$ cat config.mk
export PLATFORM = asap7
export DESIGN_NAME = quartsine_nco
export DESIGN_NICKNAME = d
export VERILOG_FILES = /design/src/rtl/quartsine_nco_pkg.sv /design/src/rtl/sinequarter_rom.sv /design/src/rtl/quartsine_nco.sv
export SDC_FILE = /design/constraint.sdc
export NUM_CORES = 1
export LEC_CHECK = 0
export ABC_AREA = 0
export BUFFER_PORTS_ARGS = -buffer_cell BUFx2_ASAP7_75t_R
export CAP_MARGIN = 20
export CORE_MARGIN = 1.5
export CORE_UTILIZATION = 55
export CORNER = WC
export CTS_CLUSTER_SIZE = 14
export DETAILED_ROUTE_END_ITERATION = 16
export PLACE_DENSITY = 0.76
export SLEW_MARGIN = 20
export SYNTH_ARGS = -nofsm -noshare
export SYNTH_HDL_FRONTEND = slang
export SYNTH_SLANG_ARGS = --single-unit
$ cat constraint.sdc
# times in ps, capacitances in fF
create_clock -name clka -period 1130 [get_ports clka]
set_input_delay 0 -clock clka [delete_from_list [all_inputs] [get_ports clka]]
set_output_delay 0 -clock clka [all_outputs]
set_load 5 [all_outputs]
$ cat src/rtl/quartsine_nco_pkg.sv
`default_nettype none
// ============================================================================
// Module      : quartsine_nco_pkg
// Description : Shared constants and helpers for the quarter-wave sine NCO:
//               midscale, quarter-table depth, quadrant field positions and
//               the elaboration-time ROM content generator.
// Revision    : 1.0 - initial release
// ============================================================================
package quartsine_nco_pkg;

    localparam int  QUAD_W = 2;
    localparam real C_PI   = 3.14159265358979323846;

    // Offset-binary midscale for a given sample width.
    function automatic int mid_value(input int data_w);
        return 1 << (data_w - 1);
    endfunction

    // Number of entries in the quarter-wave table.
    function automatic int quarter_depth(input int addr_w);
        return 1 << (addr_w - QUAD_W);
    endfunction

    // Quadrant field: the two MSBs of the full-wave table address.
    function automatic int quad_msb(input int addr_w);
        return addr_w - 1;
    endfunction

    function automatic int quad_lsb(input int addr_w);
        return addr_w - QUAD_W;
    endfunction

    // Quarter-wave entry: MID + round((MID-1) * sin(2*pi*(i+0.5)/2^addr_w)).
    // Sine is evaluated with a Taylor series so the constant function needs
    // no math library; the argument never exceeds pi/2, where 11 terms are
    // far below one LSB of error. The argument is positive, so adding 0.5
    // before truncation is a correct round-to-nearest.
    function automatic int rom_value(input int idx, input int addr_w, input int data_w);
        real x;
        real term;
        real s;
        int  mid;
        mid  = mid_value(data_w);
        x    = 2.0 * C_PI * (real'(idx) + 0.5) / real'(1 << addr_w);
        term = x;
        s    = x;
        for (int k = 1; k <= 11; k++) begin
            term = -term * x * x / real'((2 * k) * (2 * k + 1));
            s    = s + term;
        end
        return mid + $rtoi(real'(mid - 1) * s + 0.5);
    endfunction

endpackage
`default_nettype wire

$ cat src/rtl/sinequarter_rom.sv
`default_nettype none
// ============================================================================
// Module      : sinequarter_rom
// Description : Quarter-wave sine table with a configurable number of
//               registered read stages. Content is fixed at elaboration.
// Revision    : 1.0 - initial release
// ============================================================================
module sinequarter_rom
    import quartsine_nco_pkg::*;
#(
    parameter int FULL_ADDR_W = 8,
    parameter int DATA_W      = 11,
    parameter int LATENCY     = 1
) (
    input  logic                     clk,
    input  logic [FULL_ADDR_W-3:0]   i_addr,
    output logic [DATA_W-1:0]        o_data
);

    localparam int DEPTH = quarter_depth(FULL_ADDR_W);

    logic [DATA_W-1:0] c_table [DEPTH];
    logic [DATA_W-1:0] r_pipe  [LATENCY];

    for (genvar gi = 0; gi < DEPTH; gi++) begin : g_table
        localparam logic [DATA_W-1:0] C_ENTRY = DATA_W'(rom_value(gi, FULL_ADDR_W, DATA_W));
        assign c_table[gi] = C_ENTRY;
    end

    // Table read followed by LATENCY-1 extra retiming stages.
    always_ff @(posedge clk) begin
        r_pipe[0] <= c_table[i_addr];
        for (int i = 1; i < LATENCY; i++) begin
            r_pipe[i] <= r_pipe[i-1];
        end
    end

    assign o_data = r_pipe[LATENCY-1];

endmodule
`default_nettype wire

$ cat src/rtl/quartsine_nco.sv
`default_nettype none
// ============================================================================
// Module      : quartsine_nco
// Description : Numerically controlled oscillator producing an offset-binary
//               full-wave sine from a quarter-wave table. Phase accumulator,
//               quadrant folding and output stage; the negate flag and valid
//               travel alongside the ROM so each fold meets its own sample.
// Revision    : 1.0 - initial release
// ============================================================================
module quartsine_nco
    import quartsine_nco_pkg::*;
#(
    parameter int PHASE_W     = 24,
    parameter int ADDR_W      = 8,
    parameter int DATA_W      = 11,
    parameter int ROM_LATENCY = 1
) (
    input  logic               clka,
    input  logic               resetn,
    input  logic               en,
    input  logic               fcw_wr,
    input  logic [PHASE_W-1:0] fcw_in,
    input  logic [PHASE_W-1:0] phase_off,
    input  logic               phase_clr,
    output logic               dout_valid,
    output logic [DATA_W-1:0]  douta
);

    localparam int                QMSB  = quad_msb(ADDR_W);
    localparam int                QLSB  = quad_lsb(ADDR_W);
    localparam logic [DATA_W-1:0] C_MID = DATA_W'(mid_value(DATA_W));

    logic [PHASE_W-1:0] r_acc;
    logic [PHASE_W-1:0] r_fcw;
    logic [ADDR_W-1:0]  r_addr;
    logic               r_va;
    logic               r_neg_dly [ROM_LATENCY];
    logic               r_v_dly   [ROM_LATENCY];

    logic [ADDR_W-1:0]  w_next_addr;
    logic [QLSB-1:0]    w_rom_idx;
    logic [DATA_W-1:0]  w_rom_data;
    logic [DATA_W-1:0]  w_folded;

    // Table address from the pre-increment accumulator plus the offset.
    assign w_next_addr = ADDR_W'((r_acc + phase_off) >> (PHASE_W - ADDR_W));

    // Odd quadrants read the quarter table backwards.
    assign w_rom_idx = r_addr[QLSB] ? ~r_addr[QLSB-1:0] : r_addr[QLSB-1:0];

    sinequarter_rom #(
        .FULL_ADDR_W (ADDR_W),
        .DATA_W      (DATA_W),
        .LATENCY     (ROM_LATENCY)
    ) u_rom (
        .clk    (clka),
        .i_addr (w_rom_idx),
        .o_data (w_rom_data)
    );

    // Lower half-wave mirrors about midscale: 2^DATA_W - rom in DATA_W bits.
    assign w_folded = r_neg_dly[ROM_LATENCY-1] ? (DATA_W'(0) - w_rom_data) : w_rom_data;

    // Frequency register, phase accumulator and address capture stage.
    always_ff @(posedge clka) begin
        if (!resetn) begin
            r_acc  <= '0;
            r_fcw  <= '0;
            r_addr <= '0;
            r_va   <= 1'b0;
        end else begin
            if (fcw_wr) begin
                r_fcw <= fcw_in;
            end
            if (phase_clr) begin
                r_acc <= '0;
                r_va  <= 1'b0;
            end else if (en) begin
                r_acc  <= r_acc + r_fcw;
                r_addr <= w_next_addr;
                r_va   <= 1'b1;
            end else begin
                r_va   <= 1'b0;
            end
        end
    end

    // Negate flag and valid delayed to match the ROM read latency.
    always_ff @(posedge clka) begin
        if (!resetn) begin
            for (int i = 0; i < ROM_LATENCY; i++) begin
                r_neg_dly[i] <= 1'b0;
                r_v_dly[i]   <= 1'b0;
            end
        end else begin
            r_neg_dly[0] <= r_addr[QMSB];
            r_v_dly[0]   <= r_va;
            for (int i = 1; i < ROM_LATENCY; i++) begin
                r_neg_dly[i] <= r_neg_dly[i-1];
                r_v_dly[i]   <= r_v_dly[i-1];
            end
        end
    end

    // Registered output; the sample holds while no new one arrives.
    always_ff @(posedge clka) begin
        if (!resetn) begin
            dout_valid <= 1'b0;
            douta      <= C_MID;
        end else begin
            dout_valid <= r_v_dly[ROM_LATENCY-1];
            if (r_v_dly[ROM_LATENCY-1]) begin
                douta <= w_folded;
            end
        end
    end

endmodule
`default_nettype wire
# --- Word level (Yosys, flattened, before mapping) ---
# Memory sizes are Yosys's and may differ from the RTL's.
# Index checks and enable logic that the tools add are counted.
classes:
  add_sub_neg: 3
  order_cmp: 1
  mux: 11
  bitwise_logic: 4
  n_reduce_logical: 4
ops:
  columns: ["op", "count"]
  rows:
  - ["adder 24 bit", 2]
  - ["2-to-1 mux 11 bit", 3]
  - ["subtractor 1 x 11 -> 11 bit (first input constant)", 1]
  - ["greater-or-equal comparator 7 bit (second input constant)", 1]
  - ["2-to-1 mux 1 bit", 7]
  - ["inverter 6 -> 7 bit", 1]
  - ["2-to-1 mux 6 bit", 1]
  - ["inverter 6 bit", 1]
  - ["inverter 1 bit", 2]
  - ["AND reduction 2 bit", 1]
  - ["OR reduction 1 bit", 2]
  - ["OR reduction 2 bit", 1]
totals:
  register_bits: 69
  mem_bits_rw: 13
  mem_bits_ro: 704
  in_bits: 53
  mem_count: 4
memory_table:
  columns: ["memory", "depth", "width", "read_ports", "rd_ports_with_merged_regs", "wr", "line_no", "text"]
  rows:
  - ["(name not given)", 64, 11, 1, 0, 0, "sinequarter_rom.sv:32", "r_pipe[0] <= c_table[i_addr];"]
  - ["u_rom.r_pipe", 1, 11, 1, 0, 1, "sinequarter_rom.sv:23", "logic [DATA_W-1:0] r_pipe [LATENCY];"]
  - ["r_neg_dly", 1, 1, 1, 0, 1, "quartsine_nco.sv:37", "logic r_neg_dly [ROM_LATENCY];"]
  - ["r_v_dly", 1, 1, 1, 0, 1, "quartsine_nco.sv:38", "logic r_v_dly [ROM_LATENCY];"]

# --- Depth between registers and ports, before layout ---
# Gate-level depths: netlist of the first run.
logic_depth:
  ltp_word: 6
  mapped_depth: 10
  depth_no_buf: 10

# --- Hierarchy ---
# Synthesis of the first run repeated with hierarchy kept, for this count alone.
unflattened:
  cells_unflattened: 944
  hier_area_um2: 114.293
modules_own_cells:
  columns: ["mod", "instances", "cells_per_inst", "area_each_um2", "seq_area_each_um2"]
  rows:
  - ["quartsine_nco", 1, 770, 94.376, 20.704]
  - ["sinequarter_rom", 1, 174, 19.916, 2.916]

# --- Worst setup path before layout of the first run ---
# Ideal clock, no wire load.
synth_path:
  path_kind: "register to register"
  startpoint: "reg r_fcw[0]"
  endpoint: "reg r_acc[16]"
  t_arrival_ps: 505.7
  setup_slack_ps: 596.0
  path_stages_with_launch: 11
  path_buffers: 0
  synth_period_minus_slack_ps: 534.0
  path_cell_list: "DFFHQNx1 > NOR2x1 > FAx1 > OAI21x1 > AO221x1 > AND2x2 > AO221x2 > AO21x1 > XNOR2x1 > AND3x1 > OA21x2"
synth_via:
  elab_chain_len: 1
synth_lines:
  columns: ["element", "line_no", "text"]
  rows:
  - ["from (decl)", "quartsine_nco.sv:34", "logic [PHASE_W-1:0] r_fcw;"]
  - ["from (signal assigned)", "quartsine_nco.sv:73", "r_fcw <= fcw_in;"]
  - ["adder 24 bit", "quartsine_nco.sv:79", "r_acc <= r_acc + r_fcw;"]
  - ["to (signal assigned)", "quartsine_nco.sv:79", null]
  - ["to (decl)", "quartsine_nco.sv:33", "logic [PHASE_W-1:0] r_acc;"]
# No other way between the ends.
# A chain may end at the register's enable or synchronous reset.

# --- Final worst setup path of the first run ---
# Ends and elaborated chain as after synthesis.

==> flow_summary_export.csv, run 1 <==
group,metric,value,unit
pwr,power_density,1720,nW/um2
pwr,power.static_leakage,1550,nW
layout,regArea,23.6,um2
layout,drive_gt1_frac,0.477,
worst_setup_path,ff2ff_setup_slack,553,ps
logic_synthesis,synth_top_area_cell,"DFFHQNx1",
worst_setup_path,cpMaxStageDelayCell,"DFFHQNx1",
global_routing,use_m2,0.201,
placed_design,portBuffers,64,
worst_setup_path,critPathCaptureType,"register",
layout,nets,1058,
clock_network,clock_latency,97,ps
detailed_routing,drt_wl_total,2170,um
global_routing,first_global_vias,7638,
logic_synthesis,synth_top_area_frac,0.209,
worst_setup_path,crit_fanout,5,
logic_synthesis,synth_area_per_cell,0.119,um2
timing,grt_setup_unrepaired,"no",
clock_network,cts_tree,"built",
min_path,hold_class,"in -> reg",
clock_network,clkSinkCount,81,
global_routing,use_m4,0.0212,
worst_setup_path,worstPathRequired,1206,ps
layout,antenna_cells,0,
detailed_routing,drc,0,
placed_design,routabilityCongestion,0.563,
worst_setup_path,r2r_cells,10,
worst_setup_path,worstSetupStartpoint,"r_fcw[0]$_SDFFE_PN0P_",
global_routing,use_m3,0.178,
detailed_routing,dr_total_vias,8427,
floorplan,floorplan.rows,52,
detailed_routing,drtIter0Drc,281,
timing,setup_viol,0,
timing,slew_violations,0,
detailed_routing,wl_per_cell,1.95,um
timing,fin_setup_tns,0,ps
global_routing,globalRouteOverflowTotal,0,
floorplan,die_h,17.3,um
logic_synthesis,seq_area_frac_synth,0.209,
clock_network,htree_levels,3,
layout,multiInputGateArea,78.5,um2
timing,slew_headroom,0.279,
layout,fill_cells,1077,
timing,final-hold-violation-count,0,
logic_synthesis,yosys-top-cells-area,"DFFHQNx1 (21%), OA211x2 (6.1%), AND2x2 (6.0%)",
logic_synthesis,synth_warnings,1,
global_routing,grt_busiest_layer,"M2",
timing,setup_slack,553,ps
worst_setup_path,crit_type,"reg -> reg",
placed_design,place_ws,558,ps
logic_synthesis,synth_most_common_cell,"BUFx2",
logic_synthesis,ys_async_sr_fraction,0,
detailed_routing,vias_per_cell,7.57,
timing,final.min_clock_period,577,ps
job,cap_violations,0,
detailed_routing,drtAntennaViolNets,0,
floorplan,start_util,0.563,
worst_setup_path,startpoint_type,"register",
worst_setup_path,reg2reg_from,"r_fcw[0]$_SDFFE_PN0P_",
worst_setup_path,crit_buf_inv,0,
timing,period_share,0.510,
floorplan,die_w,17.3,um
logic_synthesis,synth_cells,948,
floorplan,coreArea,201,um2
floorplan,pin_count,65,
logic_synthesis,ys_types,46,
logic_synthesis,syn_nets,1002,
layout,area_delta_synth_final,7.11,%
logic_synthesis,ys_ff_latch,81,
detailed_routing,drtPass1Iterations,4,
logic_synthesis,yosys-top-cells-count,"BUFx2 (83), DFFHQNx1 (81), AND2x2 (78), NAND2x1 (68), INVx1 (65)",
global_routing,grt.total_usage,0.0863,
logic_synthesis,synth_flop_cell,"DFFHQNx1",
clock_network,cts.clk_slew.worst_paths,43,ps
worst_setup_path,path_delay_family,"compound AO/OA/AOI/OAI gates",
global_routing,grt_max_degree,45,
clock_network,cts_buffers,9,
floorplan,fp.dieArea,301,um2
pwr,irDropWorstVdd,0.000775,V
clock_network,post-cts-setup-buffers,0,
timing,fmax,1730,MHz
clock_network,clockBufferDepth,2,
status,status,"finished, final reports clean",
worst_setup_path,r2r_end,"r_acc[16]$_SDFFE_PP0P_",
worst_setup_path,path_depth,10,
clock_network,cts_root_buffer,"BUFx4",
timing,finalClockSkew,7.39,ps
logic_synthesis,syn_area,113,um2
worst_setup_path,arrival,653,ps
global_routing,grt_pass1_wl,3520,um
worst_setup_path,crit_chain,"NOR2x1, FAx1, OAI21x1, AO221x1, AND2x2, AO221x2, AO21x1, XNOR2x1, AND3x1, OA21x2",
placed_design,dp_hpwl,1640,um
worst_setup_path,crit_end,"r_acc[16]$_SDFFE_PP0P_",
timing,worstMarginPinSlew,231,ps
worst_setup_path,critPathMaxStageDelay,112,ps
## final cells by class
type	instances	share of cell area
timing repair buffer	146	0.0878
clock inverter	5	0.00565
tap	104	0.0250
clock buffer	11	0.0148
multi-input combinational	699	0.647
sequential	81	0.195
inverter	67	0.0245
## worst register-to-register path: cells and delay by family, from the launching register on
kind / cells / stage delay, ps
xor+xnor: 1 / 26
compound gates: 5 / 238
fa+ha+maj: 1 / 57
flops: 1 / 112
simple gates: 3 / 123
## repair_timing
action	4_1_cts	5_1_grt
hold buffers	80	0
hold endpoints to repair	27	0
gates resized for setup	0	0
## per-stage QoR
stage               power, W  cell area [um2]   util  hold WS (ps)  cells
floorplan           0.000149              113      -          26.5    948
global placement    0.000153              113  0.562          55.5   1017
detailed placement  0.000154              113  0.562          55.7   1017
CTS                 0.000209              121  0.603          6.02   1113
global route        0.000215              121  0.603          2.50   1113
finish              0.000209              121  0.603          5.95   1113
## metal layers
| metal | vias up | routed length, um |
|---|---|---|
| M1 | 3390 | - |
| M2 | 4580 | 847 |
| M3 | 418 | 1080 |
| M4 | 39 | 196 |
| M5 | 0 | 42 |
| M6 | 0 | 0 |
| M7 | - | 0 |
## logic make-up after synthesis
| family | Yosys count | synth area share |
|---|---|---|
| compound gates | 263 | 0.277 |
| xor+xnor | 90 | 0.129 |
| fa+ha+maj | 25 | 0.0296 |
| buf+inv | 168 | 0.0979 |
| flops | 81 | 0.209 |
| simple gates | 321 | 0.258 |
## report_power, final
part	leakage (nW)	internal (W)	total, W	switching, W
sequential	222	0.0000748	0.0000841	0.00000904
combinational	1280	0.0000382	0.0000710	0.0000315
clock	42.6	0.0000273	0.0000540	0.0000267
## registers in the layout, indices dropped and copies added, names as in the netlist
register and count:
r_v_dly 1, r_acc 24, r_fcw 24, dout_valid 1
r_va 1, u_rom.r_pipe 10, r_addr 8, r_neg_dly 1
douta 11
## cells in the final DEF, fill, tap and decap left out, drive strengths merged, types with 36 or more instances in the layout
| master | synthesis | routed |
|---|---|---|
| BUF | 101 | 157 |
| DFFHQN | 81 | 81 |
| AND2 | 78 | 78 |
| INV | 67 | 71 |
| NAND2 | 68 | 68 |
| AND3 | 61 | 61 |
| OA211 | 59 | 59 |
| AO21 | 57 | 57 |
| XNOR2 | 52 | 52 |
| XOR2 | 38 | 38 |
| OA21 | 36 | 36 |
## worst min path at each step
stage	from	end	cells past startpoint
final	resetn	r_addr[6]$_SDFFE_PN0P_	2
after global routing	resetn	r_addr[6]$_SDFFE_PN0P_	2
after CTS	resetn	r_addr[6]$_SDFFE_PN0P_	2
after detailed placement	fcw_in[5]	r_fcw[5]$_SDFFE_PN0P_	2
after global placement	fcw_in[6]	r_fcw[6]$_SDFFE_PN0P_	2
after floorplan	phase_off[22]	r_addr[7]$_SDFFE_PN0P_	3
No activity file was read; power rests on OpenSTA's default activity.
==> run 2: changes to the inputs <==
Clock period 1130 ps to 600 ps, I/O delays scaled along.
==> run 2 against run 1 <==
Net effect: maximum frequency down 0.32%; global-route usage down 0.062 points; sequential cell count unchanged; utilization up 0.30 points; critical path depth unchanged; critical endpoint unchanged; via count up 2.1%.
==> flow_summary_export.csv, run 2 (synthesized netlist as in run 1, its figures left out) <==
group,metric,value,unit
status,status,"finished, final reports clean",
layout,area_delta_synth_final,7.65,%
detailed_routing,wl_per_cell,1.95,um
pwr,irDropWorstVdd,0.00123,V
floorplan,pin_count,65,
placed_design,routabilityCongestion,0.573,
floorplan,die_w,17.3,um
placed_design,portBuffers,64,
layout,final_common_cell,"BUFx2",
detailed_routing,wl_m2,856,um
worst_setup_path,crit_fanout,4,
global_routing,use_m4,0.0200,
floorplan,fp.dieArea,301,um2
worst_setup_path,r2r_cells,10,
pwr,combPwrFrac,0.365,
worst_setup_path,reg2reg_from,"r_acc[1]$_SDFFE_PP0P_",
worst_setup_path,arrival,652,ps
worst_setup_path,worstPathRequired,674,ps
timing,period_share,0.964,
detailed_routing,drc,0,
detailed_routing,dr_total_vias,8600,
worst_setup_path,critPathCaptureType,"register",
clock_network,cts_root_buffer,"BUFx4",
clock_network,cts_tree,"built",
global_routing,use_m3,0.174,
detailed_routing,drtIter0Drc,246,
global_routing,first_global_vias,7562,
layout,drive_gt1_frac,0.484,
floorplan,coreArea,201,um2
detailed_routing,drtPass1Iterations,4,
layout,top_regs,"r_acc: 24 flops, r_fcw: 24 flops, douta: 11 flops",
timing,slew_headroom,0.363,
layout,regArea,23.6,um2
detailed_routing,vias_per_cell,7.62,
detailed_routing,drt_wl_total,2200,um
clock_network,clkSinkCount,81,
pwr,p_total,0.000374,W
floorplan,floorplan.rows,52,
pwr,switchingPower,0.000122,W
global_routing,grt_pass1_wl,3490,um
worst_setup_path,crit_type,"reg -> reg",
clock_network,clockBufferDepth,2,
timing,worstMarginPinSlew,204,ps
worst_setup_path,crit_end,"r_acc[16]$_SDFFE_PP0P_",
timing,final-hold-violation-count,0,
pwr,pwr-share-clk,0.217,
global_routing,globalRouteOverflowTotal,0,
clock_network,cts_buffers,9,
pwr,p_sw_frac,0.325,
worst_setup_path,worstSetupStartpoint,"r_acc[1]$_SDFFE_PP0P_",
floorplan,start_util,0.563,
timing,fin_setup_tns,0,ps
layout,most-common-layout-cells,"BUFx2 (159), DFFHQNx1 (81), AND2x2 (78)",
worst_setup_path,startpoint_type,"register",
worst_setup_path,ff2ff_setup_slack,21,ps
clock_network,htree_levels,3,
placed_design,dp_hpwl,1670,um
layout,antenna_cells,0,
global_routing,use_m2,0.201,
timing,final.min_clock_period,579,ps
pwr,seqPwrFrac,0.418,
layout,nets,1075,
timing,setup_viol,0,
timing,fmax,1730,MHz
clock_network,cts.clk_slew.worst_paths,37,ps
global_routing,grt_max_degree,37,
clock_network,clock_latency,95,ps
detailed_routing,route.m3.wl,1080,um
detailed_routing,drtAntennaViolNets,0,
detailed_routing,wl_m4,208,um
floorplan,die_h,17.3,um
pwr,intPower,0.000251,W
layout,multiInputGateArea,78.5,um2
min_path,hold_class,"in -> reg",
layout,fill_cells,1072,
pwr,power_density,3070,nW/um2
placed_design,dp.cells,1035,
worst_setup_path,r2r_end,"r_acc[16]$_SDFFE_PP0P_",
layout,fin_cells,1128,
job,cap_violations,0,
timing,slew_violations,0,
global_routing,grt.total_usage,0.0857,
global_routing,grt_busiest_layer,"M2",
timing,finalClockSkew,7.45,ps
pwr,power.static_leakage,1560,nW
## run 2: how the worst min path moves through the flow
| stage | cells after the start | to | slack [ps] | from |
|---|---|---|---|---|
| 2_1_floorplan | 3 | r_addr[7]$_SDFFE_PN0P_ | 27 | phase_off[22] |
| 3_3_place_gp | 2 | r_fcw[5]$_SDFFE_PN0P_ | 55 | fcw_in[5] |
| 3_5_place_dp | 2 | r_fcw[5]$_SDFFE_PN0P_ | 56 | fcw_in[5] |
| 4_1_cts | 4 | r_fcw[18]$_SDFFE_PN0P_ | 0.6 | fcw_in[18] |
| 5_1_grt | 4 | r_fcw[20]$_SDFFE_PN0P_ | 0.8 | fcw_in[20] |
| 6_report | 4 | r_addr[2]$_SDFFE_PN0P_ | 4 | phase_off[18] |
## run 2: metal layers
metal | part of all wire | vias up
M7 | 0 | -
M6 | 0 | 0
M5 | 0.023 | 0
M4 | 0.095 | 39
M3 | 0.49 | 436
M2 | 0.39 | 4698
M1 | - | 3427
## run 2: stage by stage
step | setup slack (ps) | cell area (um2) | hold WS (ps) | utilization
2_1_floorplan | 66.0 | 113 | 26.5 | -
3_3_place_gp | 39.7 | 114 | 55.5 | 0.569
3_5_place_dp | 23.1 | 114 | 55.7 | 0.569
4_1_cts | 18.9 | 121 | 0.595 | 0.604
5_1_grt | -0.436 | 122 | 0.823 | 0.607
6_report | 21.4 | 122 | 4.45 | 0.607
## run 2: critical path: stages, from the launching register on
cell	delay, ps
DFFHQNx1	100
INVx1	41
FAx1	62
OAI21x1	38
AO221x1	59
AND2x2	41
AO221x2	68
AO21x1	46
XNOR2x1	25
AND3x1	43
OA21x2	32
## run 2: area by class of cell
cell class	count	share of cell area
Clock buffer	10	0.0111
Sequential cell	81	0.194
Inverter	67	0.0244
Timing Repair Buffer	163	0.0989
Clock inverter	4	0.00263
Tap cell	104	0.0249
Multi-Input combinational cell	699	0.644
## run 2: power groups by stage
stage          registers [W]  clock network [W]  logic (W)
3_5_place_dp        0.000162                  0   0.000128
2_1_floorplan       0.000155                  0   0.000123
5_1_grt             0.000158          0.0000852   0.000142
4_1_cts             0.000156          0.0000821   0.000135
3_3_place_gp        0.000161                  0   0.000127
6_report            0.000156          0.0000811   0.000137
## run 2: timing repair
action | in CTS | in global routing
setup buffers | 0 | 0
setup endpoints to repair | 0 | 1
hold endpoints to repair | 37 | 3
gates resized for setup | 0 | 0
hold buffers | 74 | 3
==> run 3: changes to the inputs <==
Settings changed: BUFFER_PORTS_ARGS -buffer_cell BUFx2_ASAP7_75t_R to -buffer_cell BUFx4_ASAP7_75t_R.
==> run 3 against run 2 <==
Net effect: wire length fell by 0.77%; combinational power is essentially flat; first-iteration DRC count rose by 19%; design area increased by 0.22%; clock power up 12%; count of clock-buffer cells in the layout is 1 higher; setup slack better by 5.8 ps; global-route usage rose by 0.11 points; sequential power barely moved; critical path depth stayed put; maximum frequency is 1.0% higher; register-to-register slack improved by 6 ps; largest cell class unchanged.
==> flow_summary_export.csv, run 3 (synthesized netlist as in run 1, its figures left out) <==
group,metric,value,unit
timing,fmax,1750,MHz
min_path,hold_depth,4,
layout,fill_cells,1075,
pwr,pwr-share-clk,0.236,
worst_setup_path,crit_fanout,4,
worst_setup_path,arrival,650,ps
pwr,power_density,3140,nW/um2
pwr,switchingPower,0.000124,W
job,cap_violations,0,
pwr,seqPwrFrac,0.408,
global_routing,first_global_vias,7508,
layout,multiInputGateArea,78.5,um2
clock_network,post-cts-setup-buffers,0,
worst_setup_path,critPathCaptureType,"register",
clock_network,clock_latency,97,ps
detailed_routing,vias_per_cell,7.66,
detailed_routing,wl_per_cell,1.97,um
detailed_routing,drt_wl_total,2180,um
timing,worstMarginPinSlew,181,ps
min_path,hold_start,"phase_off[23]",
floorplan,coreArea,201,um2
clock_network,cts_buffers,9,
worst_setup_path,reg2reg_from,"r_acc[1]$_SDFFE_PP0P_",
floorplan,fp.dieArea,301,um2
global_routing,grt_max_degree,45,
layout,nets,1051,
layout,final_util,0.608,
placed_design,routabilityCongestion,0.565,
global_routing,globalRouteOverflowTotal,0,
pwr,intPower,0.000258,W
detailed_routing,wl_m2,854,um
detailed_routing,dr_total_vias,8469,
layout,regArea,23.6,um2
floorplan,floorplan.rows,52,
worst_setup_path,ff2ff_setup_slack,27,ps
timing,finalClockSkew,7.64,ps
pwr,p_total,0.000384,W
timing,period_share,0.955,
clock_network,clkSinkCount,81,
worst_setup_path,crit_type,"reg -> reg",
detailed_routing,drc,0,
clock_network,cts.clk_slew.worst_paths,41,ps
clock_network,clockBufferDepth,2,
placed_design,dpl_cell_area,116,um2
layout,most-common-layout-cells,"DFFHQNx1 (81), AND2x2 (78), BUFx4 (73), BUFx2 (73), NAND2x1 (68)",
status,status,"finished, final reports clean",
worst_setup_path,startpoint_type,"register",
layout,antenna_cells,0,
clock_network,cts_tree,"built",
clock_network,htree_levels,3,
detailed_routing,drtAntennaViolNets,0,
detailed_routing,wl_m4,197,um
detailed_routing,top_layer,"M5",
pwr,power.static_leakage,1590,nW
clock_network,cts_root_buffer,"BUFx4",
pwr,p_sw_frac,0.323,
timing,hold_ws,4.05,ps
layout,drive_gt1_frac,0.473,
min_path,min_to,"r_addr[7]$_SDFFE_PN0P_",
worst_setup_path,r2r_cells,10,
worst_setup_path,worstPathRequired,677,ps
pwr,combPwrFrac,0.356,
placed_design,dp_hpwl,1640,um
layout,design_area,122,um2
layout,top_regs,"r_acc: 24 flops, r_fcw: 24 flops, douta: 11 flops",
global_routing,grt.total_usage,0.0867,
floorplan,start_util,0.563,
detailed_routing,drtPass1Iterations,4,
global_routing,grt_pass1_wl,3530,um
timing,final-hold-violation-count,0,
timing,fin_setup_tns,0,ps
timing,final.min_clock_period,573,ps
detailed_routing,route.m3.wl,1090,um
worst_setup_path,worstSetupStartpoint,"r_acc[1]$_SDFFE_PP0P_",
floorplan,die_h,17.3,um
pwr,irDropWorstVdd,0.00126,V
timing,slew_headroom,0.435,
timing,setup_viol,0,
floorplan,die_w,17.3,um
worst_setup_path,r2r_end,"r_acc[16]$_SDFFE_PP0P_",
floorplan,pin_count,65,
min_path,hold_class,"in -> reg",
timing,grt_setup_unrepaired,"no",
placed_design,portBuffers,64,
timing,slew_violations,0,
layout,final_common_cell,"DFFHQNx1",
layout,area_delta_synth_final,7.88,%
detailed_routing,drtIter0Drc,292,
## run 3: how the worst max path moves through the flow
stage                              to  slack, ps  cells after the start
2_1_floorplan  r_acc[16]$_SDFFE_PP0P_         66                     10
3_3_place_gp   r_acc[16]$_SDFFE_PP0P_         41                     10
3_5_place_dp   r_acc[16]$_SDFFE_PP0P_         31                     10
4_1_cts        r_acc[16]$_SDFFE_PP0P_         27                     10
5_1_grt        r_acc[16]$_SDFFE_PP0P_          2                     10
6_report       r_acc[16]$_SDFFE_PP0P_         27                     10
## run 3: metal layers
metal,vias up,global-route usage
M1,3377,-
M2,4583,0.203
M3,474,0.178
M4,35,0.0235
M5,0,0.0145
M6,0,0
M7,-,0
## run 3: worst max-delay path, stage by stage (launching register included)
cell and delay, ps:
DFFHQNx1 100, INVx1 42, FAx1 61, OAI21x1 38, AO221x1 58, AND2x2 40, AO221x2 67, AO21x1 45
XNOR2x1 25, AND3x1 44, OA21x2 32
## run 3: power by group through the flow
stage | Sequential [W] | Combinational, W | Clock, W
6_report | 0.000157 | 0.000137 | 0.0000907
5_1_grt | 0.000158 | 0.000143 | 0.0000957
4_1_cts | 0.000157 | 0.000136 | 0.0000916
3_3_place_gp | 0.000162 | 0.000130 | 0
2_1_floorplan | 0.000155 | 0.000123 | 0
3_5_place_dp | 0.000162 | 0.000130 | 0
## run 3: area by class of cell
| type | instances | area share |
|---|---|---|
| clock buffers | 11 | 0.0128 |
| flip-flops and latches | 81 | 0.193 |
| repair buffers | 139 | 0.0985 |
| inverters | 67 | 0.0244 |
| multi-input cells | 699 | 0.643 |
| well taps | 104 | 0.0248 |
| clock inverters | 5 | 0.00334 |
## run 3: repair_timing
action,CTS,global route
gates resized for setup,0,0
hold buffers,60,0
hold endpoints to repair,32,0
## run 3: per-stage QoR
step,cells,worst slack (ps)
after detailed placement,1030,30.6
after global routing,1106,1.58
after CTS,1106,26.6
after floorplan,948,66.0
after global placement,1030,41.4
final,1106,27.2
